<file path="config.mk">
export PLATFORM = asap7
export DESIGN_NAME = nonogram_level_ctrl
export DESIGN_NICKNAME = d
export VERILOG_FILES = /design/src/rtl/nonogram_level_ctrl.sv
export SDC_FILE = /design/constraint.sdc
export NUM_CORES = 1
export LEC_CHECK = 0
export BUFFER_PORTS_ARGS = -buffer_cell BUFx2_ASAP7_75t_R
export CAP_MARGIN = 20
export CORE_ASPECT_RATIO = 1.1
export CORE_MARGIN = 2
export CORE_UTILIZATION = 57
export CORNER = TC
export DETAILED_ROUTE_END_ITERATION = 8
export HOLD_SLACK_MARGIN = 3.0
export PLACE_DENSITY = 0.82
export SYNTH_ARGS = -nofsm -noshare
export SYNTH_HDL_FRONTEND = slang
export SYNTH_SLANG_ARGS = --single-unit
</file>
<file path="constraint.sdc">
# times in ps, capacitances in fF
create_clock -name clk -period 550 [get_ports clk]
set_input_delay 55 -clock clk [delete_from_list [all_inputs] [get_ports clk]]
set_output_delay 55 -clock clk [all_outputs]
set_load 2 [all_outputs]
</file>
<file path="src/rtl/nonogram_level_ctrl.sv">
`default_nettype none
// ============================================================================
// Module   : nonogram_level_ctrl
// Purpose  : Level-progression controller for the nonogram game. A check
//            request snapshots the paint grid, then streams the current
//            level's answer rows out of an external synchronous ROM (one row
//            per cycle) and counts mismatching rows. A full match pulses
//            solved/clear_grid and advances the level; after the last level
//            the controller either wraps to level 0 or parks in DONE.
// Ports    : clk, rst         - clock (rising edge), async active-high reset
//            paint_i          - live paint grid, row r = paint_i[r*GRID_W +: GRID_W]
//            check_req_i      - level-sensitive check request, sampled in IDLE
//            ans_addr_o       - ROM address {current_level,row}
//            ans_data_i       - ROM data, valid one cycle after ans_addr_o
//            current_level_o  - active puzzle index
//            busy_o           - check in progress
//            solved_o/fail_o  - one-cycle result pulses
//            err_rows_o       - mismatching-row count of the last check
//            clear_grid_o     - one-cycle wipe request to the grid owner
//            game_done_o      - wrap pulse (WRAP=1) or sticky flag (WRAP=0)
// Revision : 1.0 - initial release
// ============================================================================
module nonogram_level_ctrl #(
  parameter int GRID_W     = 10,
  parameter int GRID_H     = 10,
  parameter int NUM_LEVELS = 3,
  parameter int WRAP       = 1,
  parameter int LVL_W      = (NUM_LEVELS > 1) ? $clog2(NUM_LEVELS) : 1,
  parameter int ROW_W      = (GRID_H > 1) ? $clog2(GRID_H) : 1
) (
  input  logic                     clk,
  input  logic                     rst,
  input  logic [GRID_W*GRID_H-1:0] paint_i,
  input  logic                     check_req_i,
  output logic [LVL_W+ROW_W-1:0]   ans_addr_o,
  input  logic [GRID_W-1:0]        ans_data_i,
  output logic [LVL_W-1:0]         current_level_o,
  output logic                     busy_o,
  output logic                     solved_o,
  output logic                     fail_o,
  output logic [ROW_W:0]           err_rows_o,
  output logic                     clear_grid_o,
  output logic                     game_done_o
);

  localparam logic [ROW_W-1:0] LAST_ROW = ROW_W'(GRID_H - 1);
  localparam logic [LVL_W-1:0] LAST_LVL = LVL_W'(NUM_LEVELS - 1);

  typedef enum logic [1:0] {
    ST_IDLE = 2'd0,
    ST_SCAN = 2'd1,
    ST_EVAL = 2'd2,
    ST_DONE = 2'd3
  } state_t;

  state_t                     state_q, state_d;
  logic [GRID_W*GRID_H-1:0]   snap_q, snap_d;
  logic [ROW_W-1:0]           row_q, row_d;
  logic                       cmp_vld_q, cmp_vld_d;
  logic [ROW_W-1:0]           cmp_row_q, cmp_row_d;
  logic [ROW_W:0]             err_acc_q, err_acc_d;
  logic [LVL_W-1:0]           level_q, level_d;
  logic [LVL_W+ROW_W-1:0]     addr_hold_q, addr_hold_d;
  logic                       busy_q, busy_d;
  logic                       solved_q, solved_d;
  logic                       fail_q, fail_d;
  logic                       clear_q, clear_d;
  logic                       done_q, done_d;
  logic [ROW_W:0]             err_rows_q, err_rows_d;

  logic [GRID_W-1:0]          snap_row [GRID_H];
  logic                       row_mismatch;
  logic [ROW_W:0]             err_sum;

  // Unpack the snapshot into rows so the compare stage can index by row.
  generate
    for (genvar r = 0; r < GRID_H; r++) begin : g_snap_rows
      assign snap_row[r] = snap_q[r*GRID_W +: GRID_W];
    end
  endgenerate

  // The ROM answers one cycle late, so the compare stage works on the row
  // addressed in the previous cycle (cmp_row_q), qualified by cmp_vld_q.
  assign row_mismatch = cmp_vld_q && (ans_data_i != snap_row[cmp_row_q]);
  assign err_sum      = err_acc_q + (ROW_W+1)'(row_mismatch);

  always_comb begin
    state_d     = state_q;
    snap_d      = snap_q;
    row_d       = row_q;
    err_acc_d   = err_acc_q;
    level_d     = level_q;
    addr_hold_d = addr_hold_q;
    busy_d      = busy_q;
    err_rows_d  = err_rows_q;
    solved_d    = 1'b0;
    fail_d      = 1'b0;
    clear_d     = 1'b0;
    // DONE keeps game_done asserted; elsewhere it is a pulse.
    done_d      = (state_q == ST_DONE);
    cmp_vld_d   = (state_q == ST_SCAN);
    cmp_row_d   = row_q;

    case (state_q)
      ST_IDLE: begin
        if (check_req_i) begin
          snap_d    = paint_i;
          row_d     = '0;
          err_acc_d = '0;
          busy_d    = 1'b1;
          state_d   = ST_SCAN;
        end
      end

      ST_SCAN: begin
        err_acc_d   = err_sum;
        addr_hold_d = {level_q, row_q};
        if (row_q == LAST_ROW) begin
          state_d = ST_EVAL;
        end else begin
          row_d = row_q + ROW_W'(1);
        end
      end

      ST_EVAL: begin
        // err_sum folds in the last row's compare, which lands here.
        err_rows_d = err_sum;
        busy_d     = 1'b0;
        state_d    = ST_IDLE;
        if (err_sum == '0) begin
          solved_d = 1'b1;
          clear_d  = 1'b1;
          if (level_q != LAST_LVL) begin
            level_d = level_q + LVL_W'(1);
          end else if (WRAP != 0) begin
            level_d = '0;
            done_d  = 1'b1;
          end else begin
            done_d  = 1'b1;
            state_d = ST_DONE;
          end
        end else begin
          fail_d = 1'b1;
        end
      end

      ST_DONE: begin
        // Absorbing: only rst leaves this state.
      end

      default: begin
        state_d = ST_IDLE;
      end
    endcase
  end

  always_ff @(posedge clk or posedge rst) begin
    if (rst) begin
      state_q     <= ST_IDLE;
      snap_q      <= '0;
      row_q       <= '0;
      cmp_vld_q   <= 1'b0;
      cmp_row_q   <= '0;
      err_acc_q   <= '0;
      level_q     <= '0;
      addr_hold_q <= '0;
      busy_q      <= 1'b0;
      solved_q    <= 1'b0;
      fail_q      <= 1'b0;
      clear_q     <= 1'b0;
      done_q      <= 1'b0;
      err_rows_q  <= '0;
    end else begin
      state_q     <= state_d;
      snap_q      <= snap_d;
      row_q       <= row_d;
      cmp_vld_q   <= cmp_vld_d;
      cmp_row_q   <= cmp_row_d;
      err_acc_q   <= err_acc_d;
      level_q     <= level_d;
      addr_hold_q <= addr_hold_d;
      busy_q      <= busy_d;
      solved_q    <= solved_d;
      fail_q      <= fail_d;
      clear_q     <= clear_d;
      done_q      <= done_d;
      err_rows_q  <= err_rows_d;
    end
  end

  // Live address while scanning so the ROM sees each row in its own cycle;
  // otherwise hold the last address that was driven.
  assign ans_addr_o      = (state_q == ST_SCAN) ? {level_q, row_q} : addr_hold_q;
  assign current_level_o = level_q;
  assign busy_o          = busy_q;
  assign solved_o        = solved_q;
  assign fail_o          = fail_q;
  assign err_rows_o      = err_rows_q;
  assign clear_grid_o    = clear_q;
  assign game_done_o     = done_q;

endmodule
`default_nettype wire
</file>
<file path="asap7_excerpts/config.mk">
# Some lines of asap7/config.mk
# A value set with ?= is a default, which the design's own settings replace.
export DONT_USE_CELLS          = *x1p*_ASAP7* *xp*_ASAP7*
export DONT_USE_CELLS          += SDF* ICG*
export IO_PLACER_H             ?= M4
export IO_PLACER_V             ?= M5
export MIN_ROUTING_LAYER       ?= M2
export MIN_CLK_ROUTING_LAYER   ?= M4
export MAX_ROUTING_LAYER       ?= M7
</file>
<file path="asap7_excerpts/tech.lef">
# Some lines of asap7/lef/asap7_tech_1x_201209.lef
LAYER M1
  TYPE ROUTING ;
  DIRECTION VERTICAL ;
  PITCH 0.036 ;
  WIDTH 0.018 ;
END M1
LAYER M2
  TYPE ROUTING ;
  DIRECTION HORIZONTAL ;
  WIDTH 0.018 ;
  PITCH 0.045 0.036 ;
END M2
LAYER M3
  TYPE ROUTING ;
  DIRECTION VERTICAL ;
  PITCH 0.036 ;
  WIDTH 0.018 ;
END M3
LAYER M4
  TYPE ROUTING ;
  DIRECTION HORIZONTAL ;
  PITCH 0.048 ;
  WIDTH 0.024 ;
END M4
LAYER M5
  TYPE ROUTING ;
  DIRECTION VERTICAL ;
  PITCH 0.048 ;
  WIDTH 0.024 ;
END M5
LAYER M6
  TYPE ROUTING ;
  DIRECTION HORIZONTAL ;
  PITCH 0.064 ;
  WIDTH 0.032 ;
END M6
LAYER M7
  TYPE ROUTING ;
  DIRECTION VERTICAL ;
  PITCH 0.064 ;
  WIDTH 0.032 ;
  TYPE ROUTING ;
  DIRECTION VERTICAL ;
END M7
# Some lines of asap7/lef/asap7sc7p5t_28_R_1x_220121a.lef
SITE asap7sc7p5t
  CLASS CORE ;
  SIZE 0.054 BY 0.270 ;
END asap7sc7p5t
</file>
<file path="asap7_excerpts/setRC.tcl">
# Some lines of asap7/setRC.tcl
# kohm/um and fF/um, for estimates until the routed wires are extracted.
set_layer_rc -layer M2 -resistance 4.62311E-02 -capacitance 1.84542E-01
set_layer_rc -layer M3 -resistance 3.63251E-02 -capacitance 1.53955E-01
set_layer_rc -layer M4 -resistance 2.03083E-02 -capacitance 1.89434E-01
set_layer_rc -layer M5 -resistance 1.93005E-02 -capacitance 1.71593E-01
set_layer_rc -layer M6 -resistance 1.18619E-02 -capacitance 1.76146E-01
set_layer_rc -layer M7 -resistance 1.25311E-02 -capacitance 1.47030E-01
set_wire_rc -signal -resistance 3.23151E-02 -capacitance 1.73323E-01
set_wire_rc -clock -resistance 5.13971E-02 -capacitance 1.44549E-01
</file>
<file path="asap7_excerpts/cells.lib">
/* An excerpt, not the whole library; the values are those that the flow read. It holds, for a
   selection of cell families, the type with the most instances after synthesis of run 1. It also
   covers part of the worst setup path after synthesis of run 1. Delay tables are given for some
   arcs of that path, cut to the rows and columns near its slews and loads. Where several tables fit
   an arc's edges, the slowest sets its delay; tables that set no delay on this path are left out.
   The other tables are samples, cut to their first index points. Units and nominal conditions, the
   same in each file, are given once. Everything else is left out. */
/* asap7/lib/NLDM/asap7sc7p5t_AO_RVT_TT_nldm_211120.lib.gz */
library (asap7sc7p5t_AO_RVT_TT_nldm_211120) {
  delay_model : table_lookup;
  capacitive_load_unit (1,ff);
  leakage_power_unit : "1pW";
  time_unit : "1ps";
  voltage_unit : "1V";
  nom_temperature : 25;
  nom_voltage : 0.7;
  operating_conditions (PVT_0P7V_25C) {
    process : 1;
    temperature : 25;
    voltage : 0.7;
  }
  lu_table_template (delay_template_7x7_x1) {
    variable_1 : input_net_transition;
    variable_2 : total_output_net_capacitance;
  }
  cell (AO21x1_ASAP7_75t_R) {
    area : 0.08748;
    pin (Y) {
      direction : output;
      function : "(A1 * A2) + (B)";
      max_capacitance : 46.08;
      timing () {
        related_pin : "A1";
        timing_sense : positive_unate;
        timing_type : combinational;
        cell_rise (delay_template_7x7_x1) {
          index_1 ("20, 40");
          index_2 ("1.44, 2.88, 5.76, 11.52");
          values ( \
            "23.3056, 29.3142, 40.8346, 63.5969", \
            "26.5691, 32.6803, 44.2963, 67.0603" \
          );
        }
      }
    }
    pin (A1) {
      direction : input;
      capacitance : 0.556025;
    }
    pin (A2) {
      direction : input;
      capacitance : 0.57002;
    }
    pin (B) {
      direction : input;
      capacitance : 0.570737;
    }
  }
}
/* asap7/lib/NLDM/asap7sc7p5t_INVBUF_RVT_TT_nldm_220122.lib.gz */
library (asap7sc7p5t_INVBUF_RVT_TT_nldm_211120) {
  lu_table_template (delay_template_7x7_x1) {
    variable_1 : input_net_transition;
    variable_2 : total_output_net_capacitance;
  }
  cell (BUFx3_ASAP7_75t_R) {
    area : 0.08748;
    pin (Y) {
      direction : output;
      function : "A";
      max_capacitance : 92.16;
      timing () {
        related_pin : "A";
        timing_sense : positive_unate;
        timing_type : combinational;
        cell_rise (delay_template_7x7_x1) {
          index_1 ("10, 20, 40");
          index_2 ("2.88, 5.76");
          values ( \
            "19.5031, 23.7218", \
            "22.7706, 26.961", \
            "28.069, 32.3295" \
          );
        }
      }
    }
    pin (A) {
      direction : input;
      capacitance : 0.62959;
    }
  }
}
/* asap7/lib/NLDM/asap7sc7p5t_OA_RVT_TT_nldm_211120.lib.gz */
library (asap7sc7p5t_OA_RVT_TT_nldm_211120) {
  lu_table_template (delay_template_7x7_x1) {
    variable_1 : input_net_transition;
    variable_2 : total_output_net_capacitance;
  }
  cell (OA21x2_ASAP7_75t_R) {
    area : 0.10206;
    leakage_power () {
      value : 177.822;
    }
    pin (Y) {
      direction : output;
      function : "(A1 * B) + (A2 * B)";
      max_capacitance : 92.16;
    }
    pin (A1) {
      direction : input;
      capacitance : 0.554684;
    }
    pin (A2) {
      direction : input;
      capacitance : 0.584891;
    }
    pin (B) {
      direction : input;
      capacitance : 0.572654;
    }
  }
  cell (OAI21x1_ASAP7_75t_R) {
    area : 0.11664;
    pin (Y) {
      direction : output;
      function : "(!A1 * !A2) + (!B)";
      max_capacitance : 46.08;
      timing () {
        related_pin : "B";
        timing_sense : negative_unate;
        timing_type : combinational;
        when : "(!A1 * A2)";
        cell_rise (delay_template_7x7_x1) {
          index_1 ("20, 40");
          index_2 ("0.72, 1.44");
          values ( \
            "10.0604, 12.2765", \
            "13.3827, 16.5399" \
          );
        }
      }
    }
    pin (A1) {
      direction : input;
      capacitance : 1.1124;
    }
    pin (A2) {
      direction : input;
      capacitance : 0.952497;
    }
    pin (B) {
      direction : input;
      capacitance : 1.25069;
    }
  }
}
/* asap7/lib/NLDM/asap7sc7p5t_SEQ_RVT_TT_nldm_220123.lib */
library (asap7sc7p5t_SEQ_RVT_TT_nldm_220123) {
  lu_table_template (delay_template_7x7) {
    variable_1 : input_net_transition;
    variable_2 : total_output_net_capacitance;
  }
  power_lut_template (passive_power_template_7x1) {
    variable_1 : input_transition_time;
  }
  cell (DFFASRHQNx1_ASAP7_75t_R) {
    area : 0.37908;
    leakage_power () {
      value : 288.555;
    }
    pin (QN) {
      direction : output;
      function : "IQN";
      max_capacitance : 46.08;
      timing () {
        related_pin : "CLK";
        timing_sense : non_unate;
        timing_type : rising_edge;
        cell_fall (delay_template_7x7) {
          index_1 ("5, 10");
          index_2 ("2.88, 5.76, 11.52");
          values ( \
            "67.2161, 80.6453, 102.26", \
            "68.9454, 82.3745, 103.994" \
          );
        }
      }
    }
    pin (CLK) {
      direction : input;
      capacitance : 0.462899;
      internal_power () {
        when : "(!D * !RESETN * !SETN * !QN)";
        rise_power (passive_power_template_7x1) {
          index_1 ("5, 10");
          values ( \
            "0.267014, 0.264108" \
          );
        }
      }
    }
    pin (D) {
      direction : input;
      capacitance : 0.561679;
    }
    pin (RESETN) {
      direction : input;
      capacitance : 0.73979;
    }
    pin (SETN) {
      direction : input;
      capacitance : 1.07945;
    }
    ff (IQN,IQNN) {
      clear : "!SETN";
      clocked_on : "CLK";
      next_state : "!D";
      preset : "!RESETN";
    }
  }
}
/* asap7/lib/NLDM/asap7sc7p5t_SIMPLE_RVT_TT_nldm_211120.lib.gz */
library (asap7sc7p5t_SIMPLE_RVT_TT_nldm_211120) {
  lu_table_template (delay_template_7x7_x1) {
    variable_1 : input_net_transition;
    variable_2 : total_output_net_capacitance;
  }
  cell (AND5x2_ASAP7_75t_R) {
    area : 0.2916;
    pin (Y) {
      direction : output;
      function : "(A * B * C * D * E)";
      max_capacitance : 368.64;
      timing () {
        related_pin : "E";
        timing_sense : positive_unate;
        timing_type : combinational;
        cell_rise (delay_template_7x7_x1) {
          index_1 ("10, 20");
          index_2 ("5.76, 11.52");
          values ( \
            "50.8171, 63.9418", \
            "52.7088, 65.8344" \
          );
        }
      }
    }
    pin (A) {
      direction : input;
      capacitance : 0.997415;
    }
    pin (B) {
      direction : input;
      capacitance : 0.948971;
    }
    pin (C) {
      direction : input;
      capacitance : 0.977818;
    }
    pin (D) {
      direction : input;
      capacitance : 0.947618;
    }
    pin (E) {
      direction : input;
      capacitance : 0.934934;
    }
  }
  cell (NAND2x1_ASAP7_75t_R) {
    area : 0.08748;
    leakage_power () {
      value : 91.2355;
    }
    pin (Y) {
      direction : output;
      function : "(!A) + (!B)";
      max_capacitance : 46.08;
    }
    pin (A) {
      direction : input;
      capacitance : 0.990183;
    }
    pin (B) {
      direction : input;
      capacitance : 0.990331;
    }
  }
  cell (OR5x1_ASAP7_75t_R) {
    area : 0.11664;
    pin (Y) {
      direction : output;
      function : "(A) + (B) + (C) + (D) + (E)";
      max_capacitance : 46.08;
      timing () {
        related_pin : "E";
        timing_sense : positive_unate;
        timing_type : combinational;
        cell_fall (delay_template_7x7_x1) {
          index_1 ("10, 20, 40, 80");
          index_2 ("0.72, 1.44, 2.88");
          values ( \
            "46.5301, 51.051, 58.3369", \
            "48.4148, 52.9409, 60.2208", \
            "51.6454, 56.1852, 63.4548", \
            "56.4926, 61.1164, 68.4875" \
          );
        }
      }
    }
    pin (A) {
      direction : input;
      capacitance : 0.516661;
    }
    pin (B) {
      direction : input;
      capacitance : 0.469667;
    }
    pin (C) {
      direction : input;
      capacitance : 0.468006;
    }
    pin (D) {
      direction : input;
      capacitance : 0.468636;
    }
    pin (E) {
      direction : input;
      capacitance : 0.505944;
    }
  }
}
</file>
# Word level (Yosys, flattened, before mapping)
# Cells that the tools add are included.
# totals
ff_bits,133
inputBits,113
output_inout_bits,18
elab_cells,61
# classes
n_addsub,3
n_lt_le_gt_ge,1
eq_ne,9
n_mux,22
bitwise,1
reduce_logical,12
# ops
op,count
10-bit binary-select mux with 4-bit select,1
10-bit two-way mux,2
10-bit != test,1
5-bit one-hot mux with 2 select lines,1
1-bit two-way mux,8
4-bit two-way mux,2
4-bit one-hot mux with 2 select lines,1
2-bit AND reduction,4
2-bit two-way mux,3
6-bit two-way mux,1
2-bit != test (second input constant),3
2-bit one-hot mux with 3 select lines,1
3-bit AND reduction,2
5-bit by 1-bit adder with 5-bit output,1
5-bit >= comparator (second input constant),1
5-bit logical NOT,1
5-bit two-way mux,1
4-bit inverter with 5-bit output,1
4-bit by 1-bit adder with 4-bit output (second input constant),1
2-bit equality test (second input constant),2
4-bit equality test (second input constant),1
2-bit nonzero test,2
3-bit nonzero test,1
2-bit by 1-bit adder with 2-bit output (second input constant),1
other kinds (5),5

# Logic depth before layout (Yosys ltp)
# Gate-level depths: netlist of run 1.
# depth
ltp_word,10
depth_mapped,11
mapped_depth_nobuf,10

# Worst setup path before layout of run 1
# OpenSTA, ideal clock, no wires.
# synth_path
kind,register -> register
from,register cmp_row_q[0]
to,"register level_q[0], in the netlist current_level_o[0]"
setup_time_ps,28.5
arrival_ps,419.4
setup_slack_ps,102.0
path_stages_with_launch,12
n_path_buf,1
period_less_slack_ps,448.0
path_cell_list,DFFASRHQNx1 -> INVx3 -> BUFx3 -> AO21x1 -> AO221x1 -> OA31x2 -> AND5x1 -> AND5x2 -> AO21x1 -> AOI22x1 -> OR5x1 -> OAI21x1
# synth_via
elab_chain_cells,9
# synth_rtl
item,line,text
from (decl),60,"logic [ROW_W-1:0] cmp_row_q, cmp_row_d;"
from (signal assigned),178,cmp_row_q <= cmp_row_d;
4-bit inverter with 5-bit output (implied by the code),84,assign row_mismatch = cmp_vld_q && (ans_data_i != snap_row[cmp_row_q]);
10-bit binary-select mux with 4-bit select,84,
10-bit two-way mux (implied by the code) (2 in a row),84,
10-bit != test,84,
1-bit logical AND,84,
5-bit by 1-bit adder with 5-bit output,85,assign err_sum = err_acc_q + (ROW_W+1)'(row_mismatch);
5-bit logical NOT,130,if (err_sum == '0) begin
2-bit AND reduction (no source line),--,
to (signal assigned),180,level_q <= level_d;
to (decl),62,"logic [LVL_W-1:0] level_q, level_d;"
# Every way passes these cells. The select of a mux whose other input is x is not followed.
# A chain may end at the register's enable or synchronous reset.

# Worst setup path after layout of run 1
# layout_path
from,register cmp_row_q[0]
to,"register done_q, in the netlist game_done_o"
# layout_via
elab_chain_cells,10
# layout_rtl
item,line,text
4-bit inverter with 5-bit output (implied by the code),84,
10-bit binary-select mux with 4-bit select,84,
10-bit two-way mux (implied by the code) (2 in a row),84,
10-bit != test,84,
1-bit logical AND,84,
5-bit by 1-bit adder with 5-bit output,85,
5-bit logical NOT,130,
1-bit two-way mux,130,
1-bit two-way mux,104,case (state_q)
via done_d,68,"logic done_q, done_d;"
to (signal assigned),186,done_q <= done_d;
to (decl),68,
# The timed path passes the listed nets, and every way through them passes these cells. The select of a mux whose other input is x is not followed.

# Cells and area after synthesis of run 1, for the excerpt's cell types
# synth_cell_usage
cell_type,count,total_area_um2
DFFASRHQNx1,133,50.418
OA21x2,121,12.349
NAND2x1,116,10.148
AO21x1,58,5.074
OAI21x1,13,1.516
BUFx3,5,0.437
OR5x1,4,0.467
AND5x2,1,0.292
types not in the excerpt (31),219,21.024
all cells,670,101.725

# Cell delays on the worst setup path before layout of run 1
# OpenSTA, ideal clock, no wires.
# synth_path_start
kind,register -> register
launch_clk_at_ps,0.0
# synth_arcs
cell_type,arc,edges,input_transition_ps,fanout,output_load_fF,cell_delay_ps
DFFASRHQNx1,CLK to QN,rise to fall,0.0,6,5.86,79.3
INVx3,A to Y,fall to rise,57.1,5,2.86,19.6
BUFx3,A to Y,rise to rise,22.4,10,5.70,27.5
AO21x1,A2 to Y,rise to rise,21.0,1,0.44,20.1
AO221x1,A2 to Y,rise to rise,9.0,2,2.02,33.3
OA31x2,A3 to Y,rise to rise,24.4,1,0.51,28.1
AND5x1,E to Y,rise to rise,9.7,1,0.93,41.8
AND5x2,E to Y,rise to rise,18.6,4,3.11,46.4
AO21x1,A1 to Y,rise to rise,23.8,4,3.17,31.1
AOI22x1,B2 to Y,rise to fall,32.0,4,4.00,27.5
OR5x1,E to Y,fall to fall,39.8,1,1.25,55.0
OAI21x1,B to Y,fall to rise,20.3,1,0.56,9.6
# synth_path_end
arrival_ps,419.4
required_ps,521.5
setup_slack_ps,102.0

==> flow_summary.ini, run 1 <==
[clock_network]
path_clk_slew_ps = 15
cts-root-buf = BUFx4
cts_made_buffers = 17
htree_levels = 4
cts_tree = built
cts_resized = 0
hold_buffers = 100
postCtsSetupBuffers = 0
clockBufferDepth = 2
cts_sinks = 133
insertion_delay_ps = 84

[timing]
finalHoldViolations = 0
tns_ps = 0
setup_violations = 0
slew_viol_final = 115
finalCriticalPeriod_ps = 522
fin_worst_skew_ps = 5.89
fmax_mhz = 1920
relSlewSlack_pct = -35.2
rsz0062_at_grt = no
fin_crit_sh_pct = 94.9
tightest_slew_ps = 433

[floorplanning]
fp.dieH_um = 18.0
die_area_um2 = 301
core_area_um2 = 174
ios = 131
die_w_um = 16.7
rows = 51
initial_core_util_pct = 58.5

[power]
power.density_nw_per_um2 = 12800
seqPwrFrac_pct = 35.5
power_mw = 1.67
pwr-share-clk_pct = 17.7
p_int_mw = 1.07
p_leak_nw = 90.5
switchingPower_uw = 598
swShare_pct = 35.7
combinationalPowerShare_pct = 46.8
ir_drop_uv = 3810

[route]
m3_length_mm = 1.13
wl_m4_um = 267
drt-initial-drc-count = 216
wl_mm = 2.35
via_count = 7758
first_pass_iters = 4
drc = 0
avgViaCountPerCell = 6.85
wl_m2_um = 820
wl_per_cell_um = 2.07
ant_nets = 0

[placed_design]
dp_hpwl_mm = 1.68
port_buffers = 130
gp_congestion = 0.581

[logic_synthesis]
yosysWarningCount = 1
ys_seq_elements = 133
synth_area_leaders = DFFASRHQNx1 50%, OA21x2 12%, NAND2x1 10%
ys_seq_area_share_pct = 49.6
synth-main-ff-cell = DFFASRHQNx1
synth.distinct_cells = 39
async_flop_share_pct = 100
synth_top_area_share_pct = 49.6
synth_cells = 670
synth_top_area_cell = DFFASRHQNx1
netlist_area_um2 = 102
synth.avg_cell_area_um2 = 0.152

[worst_setup_path]
end_kind = flip-flop
worstSetupStartpoint = cmp_row_q[0]
slowest_stage = DFFASRHQNx1
path_class = reg2reg
crit_fanout = 50
regToRegSetupSlack_ps = 28
start_kind = flip-flop
cp.required_ps = 625
reg2reg_to = game_done_o
crit_top_cell = AO32x1
worst_r2r_path_depth = 11
path_cells = BUFx3 > AND2x2 > AO21x1 > OA21x2 > AO32x1 > OR5x1 > NOR2x1 > AOI211x1 > AOI22x1 > NOR3x2 > AO32x1
endpoint = game_done_o
arrival_ps = 597
critPathMaxStageDelay_ps = 68
rr_startpoint = cmp_row_q[0]

[outcome]
run_status = finished with violations
violations = slew limit

[layout]
syn_to_final_growth_pct = 28.2
layout-drive-gt1-share_pct = 45.7
nNetsFinal = 1131
diodes = 0

[grt]
overflow = 0
track_usage_pct = 9.33
grt_pass1_wl_mm = 3.67
grt_start_max_net_pins = 139
grt_pass1_vias = 7165

[hold_path]
hold_path.class = in2reg

[flow_run]
drv_cap = 0
==> per-stage QoR <==
step	worst slack (ps)	utilization, %	std cells	area [um2]	hold WS (ps)
after floorplan	102	-	802	107	54.3
after global placement	54.3	67.6	1000	118	55.8
after detailed placement	44.7	67.6	1000	118	56.6
after CTS	45.8	74.9	1132	130	4.05
after global routing	18.2	75.0	1133	130	3.15
final	28.3	75.0	1133	130	6.45
==> logic make-up (layout without fill, tap and decap cells) <==
logic type	Yosys count	after routing	synth area share, %
compound gates	242	242	25.4
xor+xnor	4	4	0.631
buf+inv	71	300	4.50
flops	133	133	49.6
other cells	1	133	0.0430
simple gates	219	219	19.9
==> power groups by stage <==
stage | sequential, mW | clock (mW) | combinational (mW)
final | 0.594 | 0.295 | 0.783
after global routing | 0.601 | 0.307 | 0.814
after CTS | 0.593 | 0.296 | 0.776
after detailed placement | 0.598 | 0 | 0.761
after global placement | 0.598 | 0 | 0.747
after floorplan | 0.580 | 0 | 0.682
==> worst min-delay path by stage <==
| stage | start | end | cells after the start |
|---|---|---|---|
| CTS | check_req_i | err_acc_q[0] | 3 |
| floorplan | cmp_row_d[3] | cmp_row_q[3] | 1 |
| global placement | addr_hold_q[0] | addr_hold_q[0] | 1 |
| global route | check_req_i | err_acc_q[0] | 3 |
| detailed placement | addr_hold_q[0] | addr_hold_q[0] | 1 |
| finish | check_req_i | err_acc_q[0] | 3 |
==> routing by layer <==
layer  part of all wire (%)  GRT usage (%)  vias to the layer above
M1                        -              -                     2861
M7                        0              0                        -
M4                       11           2.92                       99
M2                       35           20.7                     4245
M3                       48           18.4                      551
M6                        0              0                        0
M5                      5.7           3.86                        2
==> flip-flops by register name, summed over array words and instances, names as in the netlist <==
signal,count
game_done_o,1
busy_o,1
state_q,2
cmp_vld_q,1
addr_hold_q,6
clear_grid_o,1
fail_o,1
err_rows_o,5
current_level_o,2
cmp_row_d,4
snap_q,100
err_acc_q,5
cmp_row_q,4
==> worst max-delay path, delay by kind of cell (launching register included) <==
family | cells | cell delay, ps
simple gates | 4 | 150
compound gates | 6 | 216
flops | 1 | 68
buf+inv | 1 | 49
==> layout by cell type, fill, tap and decap left out, types with 2 or more instances in the layout <==
cell | synthesis | layout
AO22x1 | 3 | 3
NAND3x1 | 3 | 3
AO32x1 | 9 | 9
XNOR2x2 | 2 | 2
OA211x2 | 3 | 3
OA21x2 | 121 | 121
AOI21x1 | 13 | 13
AOI22x1 | 5 | 5
OAI21x1 | 13 | 13
OR3x1 | 11 | 11
OR2x2 | 5 | 5
INVx5 | 0 | 2
AND4x1 | 5 | 5
INVx1 | 27 | 26
AOI221x1 | 2 | 2
BUFx2 | 36 | 232
NAND2x1 | 116 | 116
BUFx6f | 1 | 2
NOR3x1 | 2 | 2
TIEHIx1 | 1 | 133
DFFASRHQNx1 | 133 | 133
BUFx8 | 0 | 3
AO211x2 | 2 | 2
OAI22x1 | 3 | 3
BUFx10 | 0 | 19
AO221x1 | 7 | 7
INVx3 | 1 | 5
OR5x1 | 4 | 4
BUFx3 | 5 | 7
XOR2x2 | 2 | 2
OR4x1 | 3 | 3
AND2x2 | 58 | 58
NOR2x1 | 8 | 8
AO21x1 | 58 | 58
==> Yosys cell counts (all sizes together) (4+ instances only) <==
cell type and number:
DFFASRHQN 133, INV 28, AO221 7, OR5 4, OR2 5, BUF 43
OR3 11, AND4 5, AND2 58, AO21 58, AOI21 13, OAI21 13
OA21 121, NAND2 116, NOR2 8, AO32 9, AOI22 5
==> final cells by class <==
cell class | instances | area, um2
flip-flops and latches | 133 | 50.4
multi-input cells | 465 | 46.7
fillers | 830 | 43.6
repair buffers | 240 | 17.7
tie cells | 133 | 5.82
clock buffers | 24 | 4.58
well taps | 102 | 2.97
inverters | 28 | 1.30
clock inverters | 8 | 0.933
Power figures use the tool's default switching activity.
==> run 2: changes to the inputs <==
Settings changed: ABC_AREA set to 1, CORE_UTILIZATION 57 to 58, PLACE_DENSITY 0.82 to 0.83.
==> run 2 against run 1 <==
  * The flow now finishes without violations
  * Non-clock buffer count down 1
  * Largest cell class unchanged
  * Clock skew down 0.55 ps
  * Critical endpoint is now current_level_o[1]
  * Sequential share of layout area down 0.24 points
==> flow_summary.ini, run 2 <==
[logic_synthesis]
synth_simple_gate_area_share_pct = 19.2
synth_common_cells = 133 x AO21x1, 133 x DFFASRHQNx1, 133 x NOR2x1
synth_area_leaders = DFFASRHQNx1 49%, AO21x1 11%, NOR2x1 11%
synth.avg_cell_area_um2 = 0.148
synth_cells = 697
synth_comb_area_leader = compound AO/OA/AOI/OAI gates
synth-main-ff-cell = DFFASRHQNx1
ys_seq_area_share_pct = 49.0
async_flop_share_pct = 100
netlist_area_um2 = 103
synth.distinct_cells = 26
synthAdderAreaFrac_pct = 0
synthXorXnorAreaFrac_pct = 3.27
synth_top_area_share_pct = 49.0
synth_compound_area_share_pct = 23.1
ys_seq_elements = 133
synth_top_area_cell = DFFASRHQNx1
yosysWarningCount = 1

[worst_setup_path]
path_class = reg2reg
reg2reg_to = current_level_o[1]
worst_r2r_path_depth = 15
rr_startpoint = cmp_row_q[0]
cp.required_ps = 614
regToRegSetupSlack_ps = 30
end_kind = flip-flop
arrival_ps = 584
crit_fanout = 56
start_kind = flip-flop
worstSetupStartpoint = cmp_row_q[0]
endpoint = current_level_o[1]

[placed_design]
dp_cells = 1028
gp_congestion = 0.574
place_area_um2 = 119
port_buffers = 130
preCtsSetupSlack_ps = 40.2
dp_hpwl_mm = 1.66

[route]
wl_mm = 2.32
via_count = 7564
avgViaCountPerCell = 6.52
drt-initial-drc-count = 231
ant_nets = 0
first_pass_iters = 4
wl_per_cell_um = 2.00
drc = 0

[grt]
grt_pass1_wl_mm = 3.65
grt_start_max_net_pins = 175
track_usage_pct = 9.42
overflow = 0
grt_pass1_vias = 7063

[clock_network]
cts_sinks = 133
cts-root-buf = BUFx4
cts_tree = built
insertion_delay_ps = 83
path_clk_slew_ps = 14
postCtsSetupBuffers = 0
clockBufferDepth = 2
htree_levels = 4
cts_made_buffers = 17

[layout]
layout-drive-gt1-share_pct = 32.6
stdcell_area_um2 = 131
n_fill_cell = 814
diodes = 0
layout_common_cells = 234 x BUFx2, 133 x NOR2x1, 133 x AO21x1, 133 x DFFASRHQNx1, 133 x TIEHIx1
largest_register = snap_q
nNetsFinal = 1158
largest_reg_flops = 100
fin_cells = 1160
reg_top3 = snap_q x100, addr_hold_q x6
layout_commonest_cell = BUFx2
utilization_pct = 75.4
syn_to_final_growth_pct = 27.6

[floorplanning]
ios = 131
rows = 51
core_area_um2 = 174
initial_core_util_pct = 59.1
fp.dieH_um = 18.0
die_area_um2 = 300
die_w_um = 16.7

[timing]
fin_hold_ws_ps = 9.65
fin_worst_skew_ps = 5.34
fin_ws_ps = 29.9
finalCriticalPeriod_ps = 520
fin_crit_sh_pct = 94.6
fmax_mhz = 1920
rsz0062_at_grt = no
relSlewSlack_pct = 17.4
setup_violations = 0
finalHoldViolations = 0
tightest_slew_ps = 264
tns_ps = 0
slew_viol_final = 0

[hold_path]
hold_path.class = in2reg
holdCritStartpoint = paint_i[80]

[power]
power_mw = 1.75
ir_drop_uv = 4890
p_leak_nw = 84.5
power.density_nw_per_um2 = 13300

[flow_run]
drv_cap = 0

[outcome]
run_status = finished, final reports clean
run 2: cell count changes after synthesis, sizes merged, moves of 16 or more:
cell / before / now
AND2: 58 / 19
AO21: 58 / 133
AOI21: 13 / 63
INV: 28 / 44
NAND2: 116 / 37
NOR2: 8 / 135
OA21: 121 / 18
run 2: power breakdown:
part	switching, mW	leakage (nW)	total (mW)	internal [mW]
combinational	0.457	54.4	0.868	0.411
clock	0.113	7.73	0.300	0.187
sequential	0.113	22.4	0.584	0.471
run 2: cell families (layout without fill, tap and decap cells):
logic type	after synthesis	count (layout)
buf+inv	86	315
flops	133	133
simple gates	217	217
other cells	1	133
xor+xnor	21	21
compound gates	239	239
run 2: per-layer routing:
metal  global-route usage, %  wire length (um)  vias to the layer above
M3                      18.9              1160                      542
M4                      3.16               256                       92
M2                      20.3               784                     4086
M6                         0                 0                        0
M5                      3.72               126                        0
M1                         -                 -                     2844
M7                         0                 0                        -
run 2: repair_timing:
action / CTS / global route
setup endpoints to repair: 0 / 0
hold buffers: 100 / 0
gates resized for setup: 0 / 0
endpoints found under the hold margin: 100 / 0
run 2: critical path, stage by stage, from the launching register on:
cell         delay [ps]
DFFASRHQNx1          63
BUFx3                76
OR2x2                46
OA21x2               23
NOR2x1               12
AOI21x1              24
XOR2x2               31
NAND2x1              14
NOR3x1               19
AOI21x1              30
NAND3x2              24
XOR2x2               37
AND2x2               22
NAND2x1              20
OAI21x1              14
NAND2x1              16
run 2: how the worst min path moves through the flow:
stage / slack [ps] / endpoint / cells after the start
3_3_place_gp: 57 / cmp_row_q[3] / 1
6_report: 10 / snap_q[80] / 3
4_1_cts: 7 / snap_q[6] / 3
2_1_floorplan: 54 / cmp_row_q[3] / 1
5_1_grt: 4 / snap_q[58] / 3
3_5_place_dp: 57 / cmp_row_q[3] / 1
run 2: cell type report:
type / instances / area (um2) / area share [%]
clock buffer: 28 / 5.03 / 3.83
tap: 102 / 2.97 / 2.27
sequential: 133 / 50.4 / 38.4
timing repair buffer: 239 / 17.8 / 13.6
clock inverter: 4 / 0.350 / 0.267
inverter: 44 / 2.00 / 1.52
multi-input combinational: 477 / 46.9 / 35.7
tie: 133 / 5.82 / 4.43
==> run 3: changes to the inputs <==
Settings changed: CORE_UTILIZATION 58 to 45, PLACE_DENSITY 0.83 to 0.67.
==> run 3 against run 2 <==
  * Sequential power hardly changed
  * Worst setup slack better by 31 ps
  * Largest cell class unchanged
  * Largest power group unchanged
  * Maximum frequency is 6.4% higher
==> flow_summary.ini, run 3 (synthesized netlist as in run 2, its figures left out) <==
[layout]
syn_to_final_growth_pct = 27.9
largest_register = snap_q
largest_reg_flops = 100
n_fill_cell = 1251
multi_input_area_um2 = 46.9
nNetsFinal = 1163
layout_common_cells = 234 x BUFx2, 133 x NOR2x1, 133 x AO21x1, 133 x DFFASRHQNx1, 133 x TIEHIx1
seqCellArea_um2 = 50.4
reg_top3 = snap_q x100, addr_hold_q x6
layout_commonest_cell = BUFx2
diodes = 0
layout-drive-gt1-share_pct = 32.8

[floorplanning]
die_area_um2 = 366
initial_core_util_pct = 45.7
die_w_um = 18.4
rows = 58
ios = 131
core_area_um2 = 225
fp.dieH_um = 19.9

[route]
wl_per_cell_um = 2.01
first_pass_iters = 4
drt-initial-drc-count = 222
avgViaCountPerCell = 6.33
via_count = 7450
ant_nets = 0
drc = 0
wl_mm = 2.37

[flow_run]
drv_cap = 0

[grt]
busiest_layer = M2
grt_pass1_vias = 6933
grt_pass1_wl_mm = 3.71
overflow = 0
track_usage_pct = 7.92
grt_util_m4_pct = 2.55
use_m2_pct = 18.3
grt_start_max_net_pins = 101
grt_use_m3_pct = 15.2

[placed_design]
preCtsSetupSlack_ps = 62.1
gp_congestion = 0.526
port_buffers = 130
dp_hpwl_mm = 1.76

[power]
ir_drop_uv = 3720
power.density_nw_per_um2 = 13100
p_leak_nw = 84.3

[timing]
fin_crit_sh_pct = 88.9
finalHoldViolations = 0
fin_worst_skew_ps = 5.65
tns_ps = 0
fmax_mhz = 2050
slew_viol_final = 0
finalCriticalPeriod_ps = 489
tightest_slew_ps = 258
fin_ws_ps = 61.1
relSlewSlack_pct = 19.4
setup_violations = 0
fin_hold_ws_ps = 7.51
rsz0062_at_grt = no

[worst_setup_path]
slowest_stage = DFFASRHQNx1
rr_startpoint = cmp_row_q[0]
crit_top_cell = NAND2x1
crit_buf_inv = 2
crit_fanout = 19
path_class = reg2reg
cp.required_ps = 614
regToRegSetupSlack_ps = 61
arrival_ps = 553
start_kind = flip-flop
worstSetupStartpoint = cmp_row_q[0]
cp_top_family = simple AND/OR/NAND/NOR gates
critPathMaxStageDelay_ps = 68
path_cells = INVx2 > BUFx3 > OA21x2 > NOR2x1 > AOI21x1 > XOR2x2 > NAND2x1 > NOR3x1 > AOI21x1 > NAND3x2 > XOR2x2 > AND2x2 > NAND2x1 > OAI21x1 > NAND2x1
end_kind = flip-flop

[clock_network]
insertion_delay_ps = 85
cts_sinks = 133
cts_tree = built
cts-root-buf = BUFx4
cts_made_buffers = 17
path_clk_slew_ps = 16
clockBufferDepth = 2
htree_levels = 4

[outcome]
run_status = finished, final reports clean

[hold_path]
hold_path.class = in2reg
holdCritStartpoint = paint_i[34]
run 3: changes by cell type in the layout (fill, tap and decap cells not counted), sizes merged:
cell / delta
INV: +6
BUF: -3
run 3: final cells by class:
cell class | instances | area share (%)
repair buffers | 244 | 13.9
multi-input cells | 477 | 35.6
clock inverters | 10 | 0.687
well taps | 116 | 2.57
inverters | 44 | 1.52
flip-flops and latches | 133 | 38.3
clock buffers | 20 | 2.98
tie cells | 133 | 4.42
run 3: path summary, 6_finish.rpt:
kind	to	cells past startpoint
setup / recovery	current_level_o[0]	15
hold / removal	snap_q[34]	3
setup reg to reg	current_level_o[0]	15
hold reg to reg	cmp_row_q[3]	1
max in group asynchronous	cmp_vld_q	3
min in group asynchronous	snap_q[54]	2
run 3: routing by layer:
| layer | wire length, um | up-vias |
|---|---|---|
| M1 | - | 2852 |
| M2 | 936 | 4128 |
| M3 | 1110 | 382 |
| M4 | 198 | 88 |
| M5 | 123 | 0 |
| M6 | 0 | 0 |
| M7 | 0 | - |
run 3: where the power goes:
group / total [mW] / internal (mW) / leakage, nW / switching, mW
Combinational: 0.871 / 0.412 / 55.0 / 0.459
Sequential: 0.582 / 0.470 / 22.4 / 0.112
Clock: 0.277 / 0.156 / 6.89 / 0.121
run 3: worst reg2reg max path, stage delays in order, from the launching register on:
cell and delay, ps:
DFFASRHQNx1 68, INVx2 47, BUFx3 52, OA21x2 35, NOR2x1 12, AOI21x1 20, XOR2x2 31, NAND2x1 19
NOR3x1 22, AOI21x1 31, NAND3x2 26, XOR2x2 37, AND2x2 22, NAND2x1 20, OAI21x1 14, NAND2x1 16
run 3: what timing repair did:
| action | 4_1_cts | 5_1_grt |
|---|---|---|
| hold endpoints to repair | 100 | 4 |
| hold buffers | 100 | 4 |
| setup buffers | 0 | 0 |
| resized for setup | 0 | 0 |
run 3: through the flow:
stage,instance area [um2],std cells,power [mW],util [%]
2_1_floorplan,109,829,1.34,-
3_3_place_gp,119,1043,1.44,53.0
3_5_place_dp,119,1043,1.44,53.0
4_1_cts,131,1173,1.73,58.4
5_1_grt,132,1177,1.80,58.5
6_report,132,1177,1.73,58.5
